==> config.mk <==
export PLATFORM = ihp-sg13g2
export DESIGN_NAME = pipereg_mw_elastic
export DESIGN_NICKNAME = d
export VERILOG_FILES = /design/src/rtl/riscv_pipe_pkg.sv /design/src/rtl/pipe_skid_buf.sv /design/src/rtl/pipereg_mw_elastic.sv
export SDC_FILE = /design/constraint.sdc
export NUM_CORES = 1
export LEC_CHECK = 0
export BUFFER_PORTS_ARGS = -buffer_cell sg13g2_buf_2
export CORE_MARGIN = 20
export CORE_UTILIZATION = 25
export CTS_CLUSTER_SIZE = 7
export DETAILED_ROUTE_END_ITERATION = 10
export PLACE_DENSITY = 0.47
export SKIP_LAST_GASP = 1
export SYNTH_ARGS = -nofsm -noshare
export SYNTH_HDL_FRONTEND = slang
export SYNTH_SLANG_ARGS = --single-unit
==> constraint.sdc <==
create_clock -name clk -period 0.95 [get_ports clk]
set_input_delay 0.0475 -clock clk [delete_from_list [all_inputs] [get_ports clk]]
set_output_delay 0.0475 -clock clk [all_outputs]
set_load 0.005 [all_outputs]
==> src/rtl/riscv_pipe_pkg.sv <==
// Shared types for the Memory->Writeback elastic pipeline register:
// the packed M/W payload and the buffer occupancy states.
package riscv_pipe_pkg;

    localparam int MW_DATA_WIDTH     = 32;
    localparam int MW_REG_ADDR_WIDTH = 5;

    typedef struct packed {
        logic                         reg_write;
        logic [1:0]                   result_src;
        logic [MW_DATA_WIDTH-1:0]     alu_result;
        logic [MW_DATA_WIDTH-1:0]     read_data;
        logic [MW_DATA_WIDTH-1:0]     pc_plus4;
        logic [MW_REG_ADDR_WIDTH-1:0] rd;
    } mw_payload_t;

    typedef enum logic [1:0] {
        EMPTY = 2'd0,
        MAIN  = 2'd1,
        SKID  = 2'd2
    } buf_state_t;

endpackage

==> src/rtl/pipe_skid_buf.sv <==
// Generic valid/ready buffer: main register plus optional skid register.
// PIPEREG_MW_SKID_EN adds the skid entry and makes in_ready purely state-derived.
module pipe_skid_buf
    import riscv_pipe_pkg::*;
#(
    parameter int WIDTH = 8
) (
    input  logic             clk,
    input  logic             rst_n,
    input  logic             clr,
    input  logic             in_valid,
    output logic             in_ready,
    input  logic [WIDTH-1:0] in_data,
    output logic             out_valid,
    input  logic             out_ready,
    output logic [WIDTH-1:0] out_data
);

    buf_state_t       state_q, state_d;
    logic [WIDTH-1:0] main_q,  main_d;
`ifdef PIPEREG_MW_SKID_EN
    logic [WIDTH-1:0] skid_q,  skid_d;
`endif

    logic in_fire;
    logic out_fire;

    assign out_valid = (state_q != EMPTY);
    assign out_data  = main_q;
    assign in_fire   = in_valid && in_ready;
    assign out_fire  = out_valid && out_ready;

`ifdef PIPEREG_MW_SKID_EN
    assign in_ready = rst_n && (state_q != SKID);
`else
    // Without a skid entry we may only accept when the head is leaving.
    assign in_ready = rst_n && (out_ready || !out_valid);
`endif

    always_comb begin
        state_d = state_q;
        main_d  = main_q;
`ifdef PIPEREG_MW_SKID_EN
        skid_d  = skid_q;
`endif
        if (clr) begin
            state_d = EMPTY;
        end else begin
            case (state_q)
                EMPTY: begin
                    if (in_fire) begin
                        state_d = MAIN;
                        main_d  = in_data;
                    end
                end
                MAIN: begin
`ifdef PIPEREG_MW_SKID_EN
                    if (in_fire && out_fire) begin
                        main_d = in_data;
                    end else if (in_fire) begin
                        state_d = SKID;
                        skid_d  = in_data;
                    end else if (out_fire) begin
                        state_d = EMPTY;
                    end
`else
                    if (in_fire) begin
                        main_d = in_data;
                    end else if (out_fire) begin
                        state_d = EMPTY;
                    end
`endif
                end
`ifdef PIPEREG_MW_SKID_EN
                SKID: begin
                    if (out_fire) begin
                        state_d = MAIN;
                        main_d  = skid_q;
                    end
                end
`endif
                default: state_d = EMPTY;
            endcase
        end
    end

    always_ff @(posedge clk) begin
        if (!rst_n) begin
            state_q <= EMPTY;
            main_q  <= '0;
`ifdef PIPEREG_MW_SKID_EN
            skid_q  <= '0;
`endif
        end else begin
            state_q <= state_d;
            main_q  <= main_d;
`ifdef PIPEREG_MW_SKID_EN
            skid_q  <= skid_d;
`endif
        end
    end

endmodule

==> src/rtl/pipereg_mw_elastic.sv <==
// Memory->Writeback elastic pipeline register with valid/ready handshake.
// Define PIPEREG_MW_SKID_EN to build with the skid register (registered ready_m).
module pipereg_mw_elastic
    import riscv_pipe_pkg::*;
#(
    parameter int DATA_WIDTH     = MW_DATA_WIDTH,
    parameter int REG_ADDR_WIDTH = MW_REG_ADDR_WIDTH
) (
    input  logic                      clk,
    input  logic                      rst_n,
    input  logic                      clr,
    input  logic                      valid_m,
    output logic                      ready_m,
    input  logic                      RegWriteM,
    input  logic [1:0]                ResultSrcM,
    input  logic [DATA_WIDTH-1:0]     ALUResultM,
    input  logic [DATA_WIDTH-1:0]     ReadDataM,
    input  logic [DATA_WIDTH-1:0]     PCPlus4M,
    input  logic [REG_ADDR_WIDTH-1:0] RDM,
    output logic                      valid_w,
    input  logic                      ready_w,
    output logic                      RegWriteW,
    output logic [1:0]                ResultSrcW,
    output logic [DATA_WIDTH-1:0]     ALUResultW,
    output logic [DATA_WIDTH-1:0]     ReadDataW,
    output logic [DATA_WIDTH-1:0]     PCPlus4W,
    output logic [REG_ADDR_WIDTH-1:0] RDW
);

    // The payload struct is fixed-width, so the parameters must agree with it.
    if (DATA_WIDTH != MW_DATA_WIDTH || REG_ADDR_WIDTH != MW_REG_ADDR_WIDTH) begin : g_width_check
        $error("pipereg_mw_elastic: widths must match riscv_pipe_pkg payload");
    end

    mw_payload_t m_pl;
    mw_payload_t w_pl;

    assign m_pl.reg_write  = RegWriteM;
    assign m_pl.result_src = ResultSrcM;
    assign m_pl.alu_result = ALUResultM;
    assign m_pl.read_data  = ReadDataM;
    assign m_pl.pc_plus4   = PCPlus4M;
    assign m_pl.rd         = RDM;

    pipe_skid_buf #(
        .WIDTH($bits(mw_payload_t))
    ) u_buf (
        .clk       (clk),
        .rst_n     (rst_n),
        .clr       (clr),
        .in_valid  (valid_m),
        .in_ready  (ready_m),
        .in_data   (m_pl),
        .out_valid (valid_w),
        .out_ready (ready_w),
        .out_data  (w_pl)
    );

    // A bubble must never write the register file, even though data is held.
    assign RegWriteW  = valid_w && w_pl.reg_write;
    assign ResultSrcW = w_pl.result_src;
    assign ALUResultW = w_pl.alu_result;
    assign ReadDataW  = w_pl.read_data;
    assign PCPlus4W   = w_pl.pc_plus4;
    assign RDW        = w_pl.rd;

endmodule

# ---- After elaboration in Yosys (flattened, before gate mapping)
# Index checks and enable logic that the tools add are counted.
dict set report word_totals {
  output_inout_bits 106
  inputBits 109
  reg_bits 106
}
dict set report classes {
  reduce_logical 12
  muxes 4
  n_eq_ne 4
  n_bitwise 2
}
# operator n
set ops {}
lappend ops {{$mux W2} 3}
lappend ops {{$reduce_and A3 Y1} 2}
lappend ops {{$logic_and A1 B1 Y1} 4}
lappend ops {{$ne A2 B1 Y1 const B} 2}
lappend ops {{$pmux W2 S2} 1}
lappend ops {{$reduce_or A2 Y1} 2}
lappend ops {{$eq A2 B1 Y1 const B} 1}
lappend ops {{$logic_not A2 Y1} 1}
lappend ops {{$ne A2 B2 Y1 const B} 1}
lappend ops {{$not A1 Y1} 2}
lappend ops {{$reduce_bool A2 Y1} 1}
lappend ops {{$logic_not A1 Y1} 1}
lappend ops {{$logic_or A1 B1 Y1} 1}

# ---- Logic depth before layout (Yosys ltp)
# Gate-level depths: netlist of the first run.
dict set report depth {
  depth_word 7
  depth_mapped 6
}

# ---- Hierarchy
# A second synthesis of the first run with hierarchy kept.
dict set report unflattened {
  hier_cells 346
  hier_area_um2 8369.8
}
# mod cells_per_inst area_each_um2 seq_area_each_um2 instances
set by_module_without_submodules {}
lappend by_module_without_submodules {pipe_skid_buf 345 8360.8 5143.8 1}
lappend by_module_without_submodules {pipereg_mw_elastic 1 9.1 0.0 1}

# ---- Worst setup path after synthesis of the first run
# OpenSTA, ideal clock, no wires.
dict set report synth_path {
  path_kind {reg-to-reg}
  start {register u_buf.state_q[0]}
  end {register u_buf.main_q[74] (netlist: u_buf.out_data[74])}
  path_buffers 3
  setup_slack_ns 0.063
  required_time_ns 0.828
  setup_ns 0.122
  synth_period_minus_slack_ns 0.887
  path_stages_with_launch 7
  t_arrival_ns 0.765
  cell_sequence {dfrbpq_1 > nand2b_1 > nand4_1 > buf_2 > buf_8 > buf_8 > mux2_1}
}
dict set report synth_via {
  elab_chain_len 6
  word_cells_on_any_way 9
}
# element line_no
set synth_lines {}
lappend synth_lines {{from (decl)} pipe_skid_buf.sv:19} ;# buf_state_t state_q, state_d;
lappend synth_lines {{from (signal assigned)} pipe_skid_buf.sv:95} ;# state_q <= state_d;
lappend synth_lines {{$reduce_bool A2 Y1} pipe_skid_buf.sv:28} ;# assign out_valid = (state_q != EMPTY);
lappend synth_lines {{$logic_not A1 Y1} pipe_skid_buf.sv:37} ;# assign in_ready = rst_n && (out_ready || !out_valid);
lappend synth_lines {{$logic_or A1 B1 Y1} pipe_skid_buf.sv:37}
lappend synth_lines {{$logic_and A1 B1 Y1} pipe_skid_buf.sv:37}
lappend synth_lines {{$logic_and A1 B1 Y1} pipe_skid_buf.sv:30} ;# assign in_fire = in_valid && in_ready;
lappend synth_lines {{$reduce_and A3 Y1 (no line) (*)} --}
lappend synth_lines {{to (signal assigned)} pipe_skid_buf.sv:96} ;# main_q <= main_d;
lappend synth_lines {{to (decl)} pipe_skid_buf.sv:20} ;# logic [WIDTH-1:0] main_q, main_d;
# Mark *: on every way between the ends. The rest lies on a longest branch, timed or not.
# A chain may end at the register's enable or synchronous reset.

# ---- Worst setup path in the final report of the first run
dict set report layout_path {
  start {register u_buf.state_q[0]}
  end {register u_buf.main_q[6] (netlist: u_buf.out_data[6])}
}
# Same word-level chain as after synthesis.

==> flow_metrics.tcl, run 1 <==
set metrics [dict create \
    taps 0 \
    final-hold-violation-count 0 \
    critPathKind "reg -> reg" \
    die_w_um 231.0 \
    fmax_mhz 1058 \
    status "finished, violations left" \
    netlist_area_mm2 0.009117 \
    multi_input_area_mm2 0.002885 \
    drt-initial-drc-count 86 \
    synth_compound_area_share_pct 0.09950 \
    crit_fanout 7 \
    rows 49 \
    power.internal_mw 9.638 \
    clockPowerShare_pct 34.0 \
    n_fill_cell 2108 \
    yosysTopAreaCell "dfrbpq_1" \
    place_congestion 0.5944 \
    maxSlewHeadroom_pct 93.17 \
    synth_cell_types 13 \
    cap_viol_max_count 0 \
    dieArea_mm2 0.05335 \
    muxShareOfSynthArea_pct 20.70 \
    maxSlewViolCount 0 \
    dp_cells 688 \
    cp-start-kind "flop" \
    overflow 0 \
    switchingPower_mw 1.801 \
    grt.total_usage_pct 5.670 \
    synth-simple-area-share_pct 10.85 \
    final_nets 934 \
    post-route-period-util_pct 99.54 \
    rr_endpoint "u_buf.out_data[6]" \
    total_power_mw 11.44 \
    post-synth-top-count-cell "buf_1" \
    yosys_warnings 1 \
    synth_xor_area_share_pct 0 \
    n_antenna_cell 0 \
    core-area_mm2 0.03530 \
    crit_end "u_buf.out_data[6]" \
    p_leak_nw 1433 \
    syn_avg_cell_area_um2 20.31 \
    synth_common_cells "buf_1 (113), and2_1 (106), dfrbpq_1 (105), mux2_1 (104), buf_8 (7)" \
    grt_max_degree 17 \
    p_seq_share_pct 55.5 \
    hpwl_mm 17.43 \
    regToRegSetupSlack_ns 0.004 \
    drv_fanout 1 \
    arrival_ns 1.12 \
    path_clk_slew_ns 0.03 \
    syn2layout_area_growth_pct 60.10 \
    cp.required_ns 1.13 \
    cts.sinks 105 \
    fin_crit_ns 0.9456 \
    drt-wirelength-per-cell_um 27.05 \
    worst_ir_drop_vdd_uv 11500 \
    ys_seq_elements 105 \
    routed_wl_mm 22.45 \
    port_buffers 214 \
    first_pass_iters 6 \
    synth_top_area_share_pct 56.42 \
    drc 0 \
    p_comb_share_pct 10.5 \
    cts_root_buf "buf_8" \
    synth_cells 449 \
    ctsHtreeMaxLevel 4 \
    critPathCaptureType "flop" \
    cts_tree "done" \
    die_h_um 231.0 \
    regArea_mm2 0.005144 \
    insertion_delay_ns 0.30 \
    grt_pass1_wl_mm 33.45 \
    synthFlopType "dfrbpq_1" \
    synth.area.top_cells "dfrbpq_1 (56%), mux2_1 (21%), and2_1 (11%)" \
    viasPerCell 4.539 \
    grt_pass1_vias 4380 \
    violations "max-fanout violations" \
    synth_comb_area_leader "multiplexers" \
    whs_ns 0.05349 \
    final_layout_size_suffix_gt1_share_pct 32.41 \
    rsz0062_at_grt "yes" \
    start_util_pct 25.83 \
    powerDensity_mw_per_mm2 783.8 \
    finalSetupViolCount 0 \
    hp-class "in -> reg" \
    reg2reg_from "u_buf.state_q[0]" \
    via_count 3767 \
    cts_buffers 17 \
    clk_path_buf_depth 2 \
    switching_share_pct 15.74 \
    seq_area_frac_synth_pct 56.42 \
    io_pins 215 \
    drt.antenna.violating_nets 0 \
    r2r_cells 6 \
    final_cells 830 \
    crit_start "u_buf.state_q[0]" \
    tightestPinTransition_ns 0.1712 \
    antenna_found_initial 0 \
    clock_skew_ns 0.003007 \
]
cells by family after synthesis:
group                  Yosys count
other                            1
AO/OA/AOI/OAI                    1
AND/OR/NAND/NOR                109
multiplexers                   104
buffers and inverters          129
flip-flops                     105
worst max-delay path: stages (launching register included):
cell,delay [ns]
dfrbpq_1,0.18
nand2b_1,0.05
nand4_1,0.13
buf_4,0.15
buf_16,0.10
buf_16,0.08
mux2_1,0.14
final cells by class:
type,count,area share [%]
clock buffer,17,5.134
tie,105,5.221
timing repair buffer,380,34.31
sequential,105,35.24
clock inverter,7,0.2610
inverter,2,0.07458
multi-input combinational,214,19.76
cells in the final DEF, fill, tap and decap left out:
cell type / synthesis / final
buf_1: 113 / 22
dfrbpq_1: 105 / 105
nand4_1: 1 / 1
buf_8: 7 / 15
buf_16: 0 / 33
mux2_1: 104 / 104
and2_1: 106 / 106
buf_2: 3 / 219
nand2_1: 1 / 1
inv_1: 2 / 9
buf_4: 4 / 2
dlygate4sd3_1: 0 / 106
a21oi_1: 1 / 1
nand2b_1: 1 / 1
tiehi: 1 / 105
state kept, by name (all words and copies together), names as in the netlist:
name,cells
u_buf.state_q,1
u_buf.out_data,104
what timing repair did:
| item | 4_1_cts | 5_1_grt |
|---|---|---|
| gates resized for setup | 30 | 18 |
| pin swaps | 1 | 1 |
| hold buffers | 106 | 0 |
| endpoints found under the setup margin | 82 | 103 |
| setup buffers | 7 | 7 |
| endpoints found under the hold margin | 105 | 0 |
per-stage QoR:
step / util (%) / setup slack, ns / TNS [ns] / cell area [um^2]
after detailed placement: 32.19 / -0.05515 / -2.551 / 11360
after CTS: 40.56 / -0.03546 / -1.806 / 14320
final: 41.36 / 0.004386 / 0 / 14600
after floorplan: - / 0.06348 / 0 / 9872
after global routing: 41.36 / -0.08727 / -6.791 / 14600
after global placement: 32.19 / -0.02470 / -0.6173 / 11360
per-layer routing:
metal	track usage, %	vias to the layer above	wire length, um
Metal1	-	2097	-
Metal3	9.730	10	10750
Metal4	0	0	78
Metal5	0	-	0
Metal2	13.31	1660	11630
how the worst min path moves through the flow:
stage	from	end	cells after the start
global route	ready_w	u_buf.state_q[0]	4
finish	ready_w	u_buf.state_q[0]	4
detailed placement	valid_m	u_buf.state_q[0]	3
CTS	ready_w	u_buf.state_q[0]	5
global placement	valid_m	u_buf.state_q[0]	3
floorplan	valid_m	u_buf.state_q[0]	2
power groups by stage:
stage	combinational [mW]	clock (mW)	sequential [mW]
after floorplan	0.467	0	6.37
after global placement	0.819	0	6.41
after detailed placement	0.822	0	6.41
after CTS	1.17	4.05	6.35
after global routing	1.30	4.20	6.37
final	1.20	3.88	6.35
No activity file was read; power rests on OpenSTA's default activity.
==> run 2: changes to the inputs <==
--- a/config.mk
+++ b/config.mk
@@ -11,6 +11,7 @@
 export CTS_CLUSTER_SIZE = 7
 export DETAILED_ROUTE_END_ITERATION = 10
 export PLACE_DENSITY = 0.47
+export RECOVER_POWER = 25
 export SKIP_LAST_GASP = 1
 export SYNTH_ARGS = -nofsm -noshare
 export SYNTH_HDL_FRONTEND = slang
==> flow_metrics.tcl, run 2 (same netlist as run 1, synthesis figures left out) <==
set metrics [dict create \
    status "finished, violations left" \
    violations "max-fanout violations" \
    grt_pass1_vias 4380 \
    crit_slowest_cell "dfrbpq_1" \
    crit_path_frequent_cell "buf_16" \
    layout_common_cells "buf_2 (194), and2_1 (106), dlygate4sd3_1 (106)" \
    core-area_mm2 0.03530 \
    drt-initial-drc-count 77 \
    dpl_cell_area_mm2 0.01136 \
    maxSlewHeadroom_pct 93.13 \
    dp_slack_ns -0.05515 \
    syn2layout_area_growth_pct 59.60 \
    metal2Wirelength_mm 11.49 \
    ctsHtreeMaxLevel 4 \
    multi_input_area_mm2 0.002885 \
    wl_metal3_mm 10.77 \
    grt_pass1_wl_mm 33.45 \
    regArea_mm2 0.005144 \
    worst_ir_drop_vdd_uv 11550 \
    fin_crit_ns 0.9452 \
    rows 49 \
    die_h_um 231.0 \
    critPathKind "reg -> reg" \
    tightestPinTransition_ns 0.1723 \
    p_leak_nw 1432 \
    routed_wl_mm 22.44 \
    maxSlewViolCount 0 \
    die_w_um 231.0 \
    hp-class "in -> reg" \
    rsz0062_at_grt "yes" \
    final-hold-violation-count 0 \
    cp-start-kind "flop" \
    crit_start "u_buf.state_q[0]" \
    drt-wirelength-per-cell_um 27.04 \
    final_layout_size_suffix_gt1_share_pct 29.40 \
    dieArea_mm2 0.05335 \
    post-route-period-util_pct 99.50 \
    drc 0 \
    final_nets 934 \
    cpPeakStageDelay_ns 0.18 \
    arrival_ns 1.12 \
    drt.antenna.violating_nets 0 \
    overflow 0 \
    cp.required_ns 1.13 \
    wl_metal4_um 188 \
    dp_cells 688 \
    path_cells "nand2b_1, nand4_1, buf_2, buf_16, buf_16, mux2_1" \
    insertion_delay_ns 0.30 \
    largest_register_ffs 104 \
    layout_commonest_cell "buf_2" \
    via_count 3763 \
    min_from "ready_w" \
    final_area_mm2 0.01455 \
    setup_ws_ns 0.004769 \
    cts.sinks 105 \
    drv_fanout 1 \
    total_power_mw 11.43 \
    cts_buffers 17 \
    cts_tree "done" \
    powerDensity_mw_per_mm2 785.3 \
    n_antenna_cell 0 \
    grt_max_degree 17 \
    whs_ns 0.05291 \
    path_clk_slew_ns 0.03 \
    hpwl_mm 17.43 \
    io_pins 215 \
    place_congestion 0.5944 \
    cts_root_buf "buf_8" \
    crit_fanout 7 \
    grt.total_usage_pct 5.670 \
    critPathCaptureType "flop" \
    antenna_found_initial 0 \
    taps 0 \
    clk_path_buf_depth 2 \
    clock_skew_ns 0.003906 \
    finalSetupViolCount 0 \
    cap_viol_max_count 0 \
    final_cells 830 \
    fmax_mhz 1058 \
    viasPerCell 4.534 \
    start_util_pct 25.83 \
    n_fill_cell 2121 \
    first_pass_iters 4 \
    port_buffers 214 \
    reg2reg_from "u_buf.state_q[0]" \
]
run 2: cell types whose count changed in the layout (fill, tap and decap cells not counted):
cell / before / now
buf_1: 22 / 47
buf_2: 219 / 194
run 2: path summary, 6_finish.rpt:
check | to | slack (ns) | depth (start not counted)
setup reg to reg | u_buf.out_data[61] | 0.005 | 6
hold reg to reg | u_buf.out_data[86] | 0.38 | 2
hold / removal | u_buf.state_q[0] | 0.05 | 4
setup / recovery | u_buf.out_data[61] | 0.005 | 6
run 2: stage by stage:
step                      TNS [ns]  utilization, %
after CTS                   -1.806           40.56
final                            0           41.23
after floorplan                  0               -
after detailed placement    -2.551           32.19
after global routing        -6.791           41.23
after global placement     -0.6173           32.19
run 2: layout make-up:
| cell class | count | share of cell area [%] |
|---|---|---|
| Clock inverter | 7 | 0.2618 |
| Inverter | 2 | 0.07481 |
| Sequential cell | 105 | 35.35 |
| Tie cell | 105 | 5.237 |
| Timing Repair Buffer | 380 | 34.10 |
| Multi-Input combinational cell | 214 | 19.83 |
| Clock buffer | 17 | 5.150 |
run 2: what timing repair did:
item / CTS / global route
hold buffers: 106 / 0
setup buffers: 7 / 7
gates resized for setup: 30 / 18
pin swaps: 1 / 1
hold endpoints to repair: 105 / 0
setup endpoints to repair: 82 / 103
run 2: worst max-delay path: cells and delay by family (launching register included):
kind / cells / cell delay, ns
mux: 1 / 0.14
simple gates: 2 / 0.18
flops: 1 / 0.18
buf+inv: 3 / 0.33
run 2: per-layer routing:
| layer | part of all wire [%] | up-vias | GRT usage (%) |
|---|---|---|---|
| Metal5 | 0 | - | 0 |
| Metal4 | 0.84 | 0 | 0 |
| Metal3 | 48 | 15 | 9.730 |
| Metal2 | 51 | 1651 | 13.31 |
| Metal1 | - | 2097 | - |
run 2: power by group:
group	internal, mW	switching (mW)	total, mW
clock network	2.54	1.34	3.88
registers	6.28	0.0758	6.35
logic	0.807	0.384	1.19
total	9.63	1.80	11.4
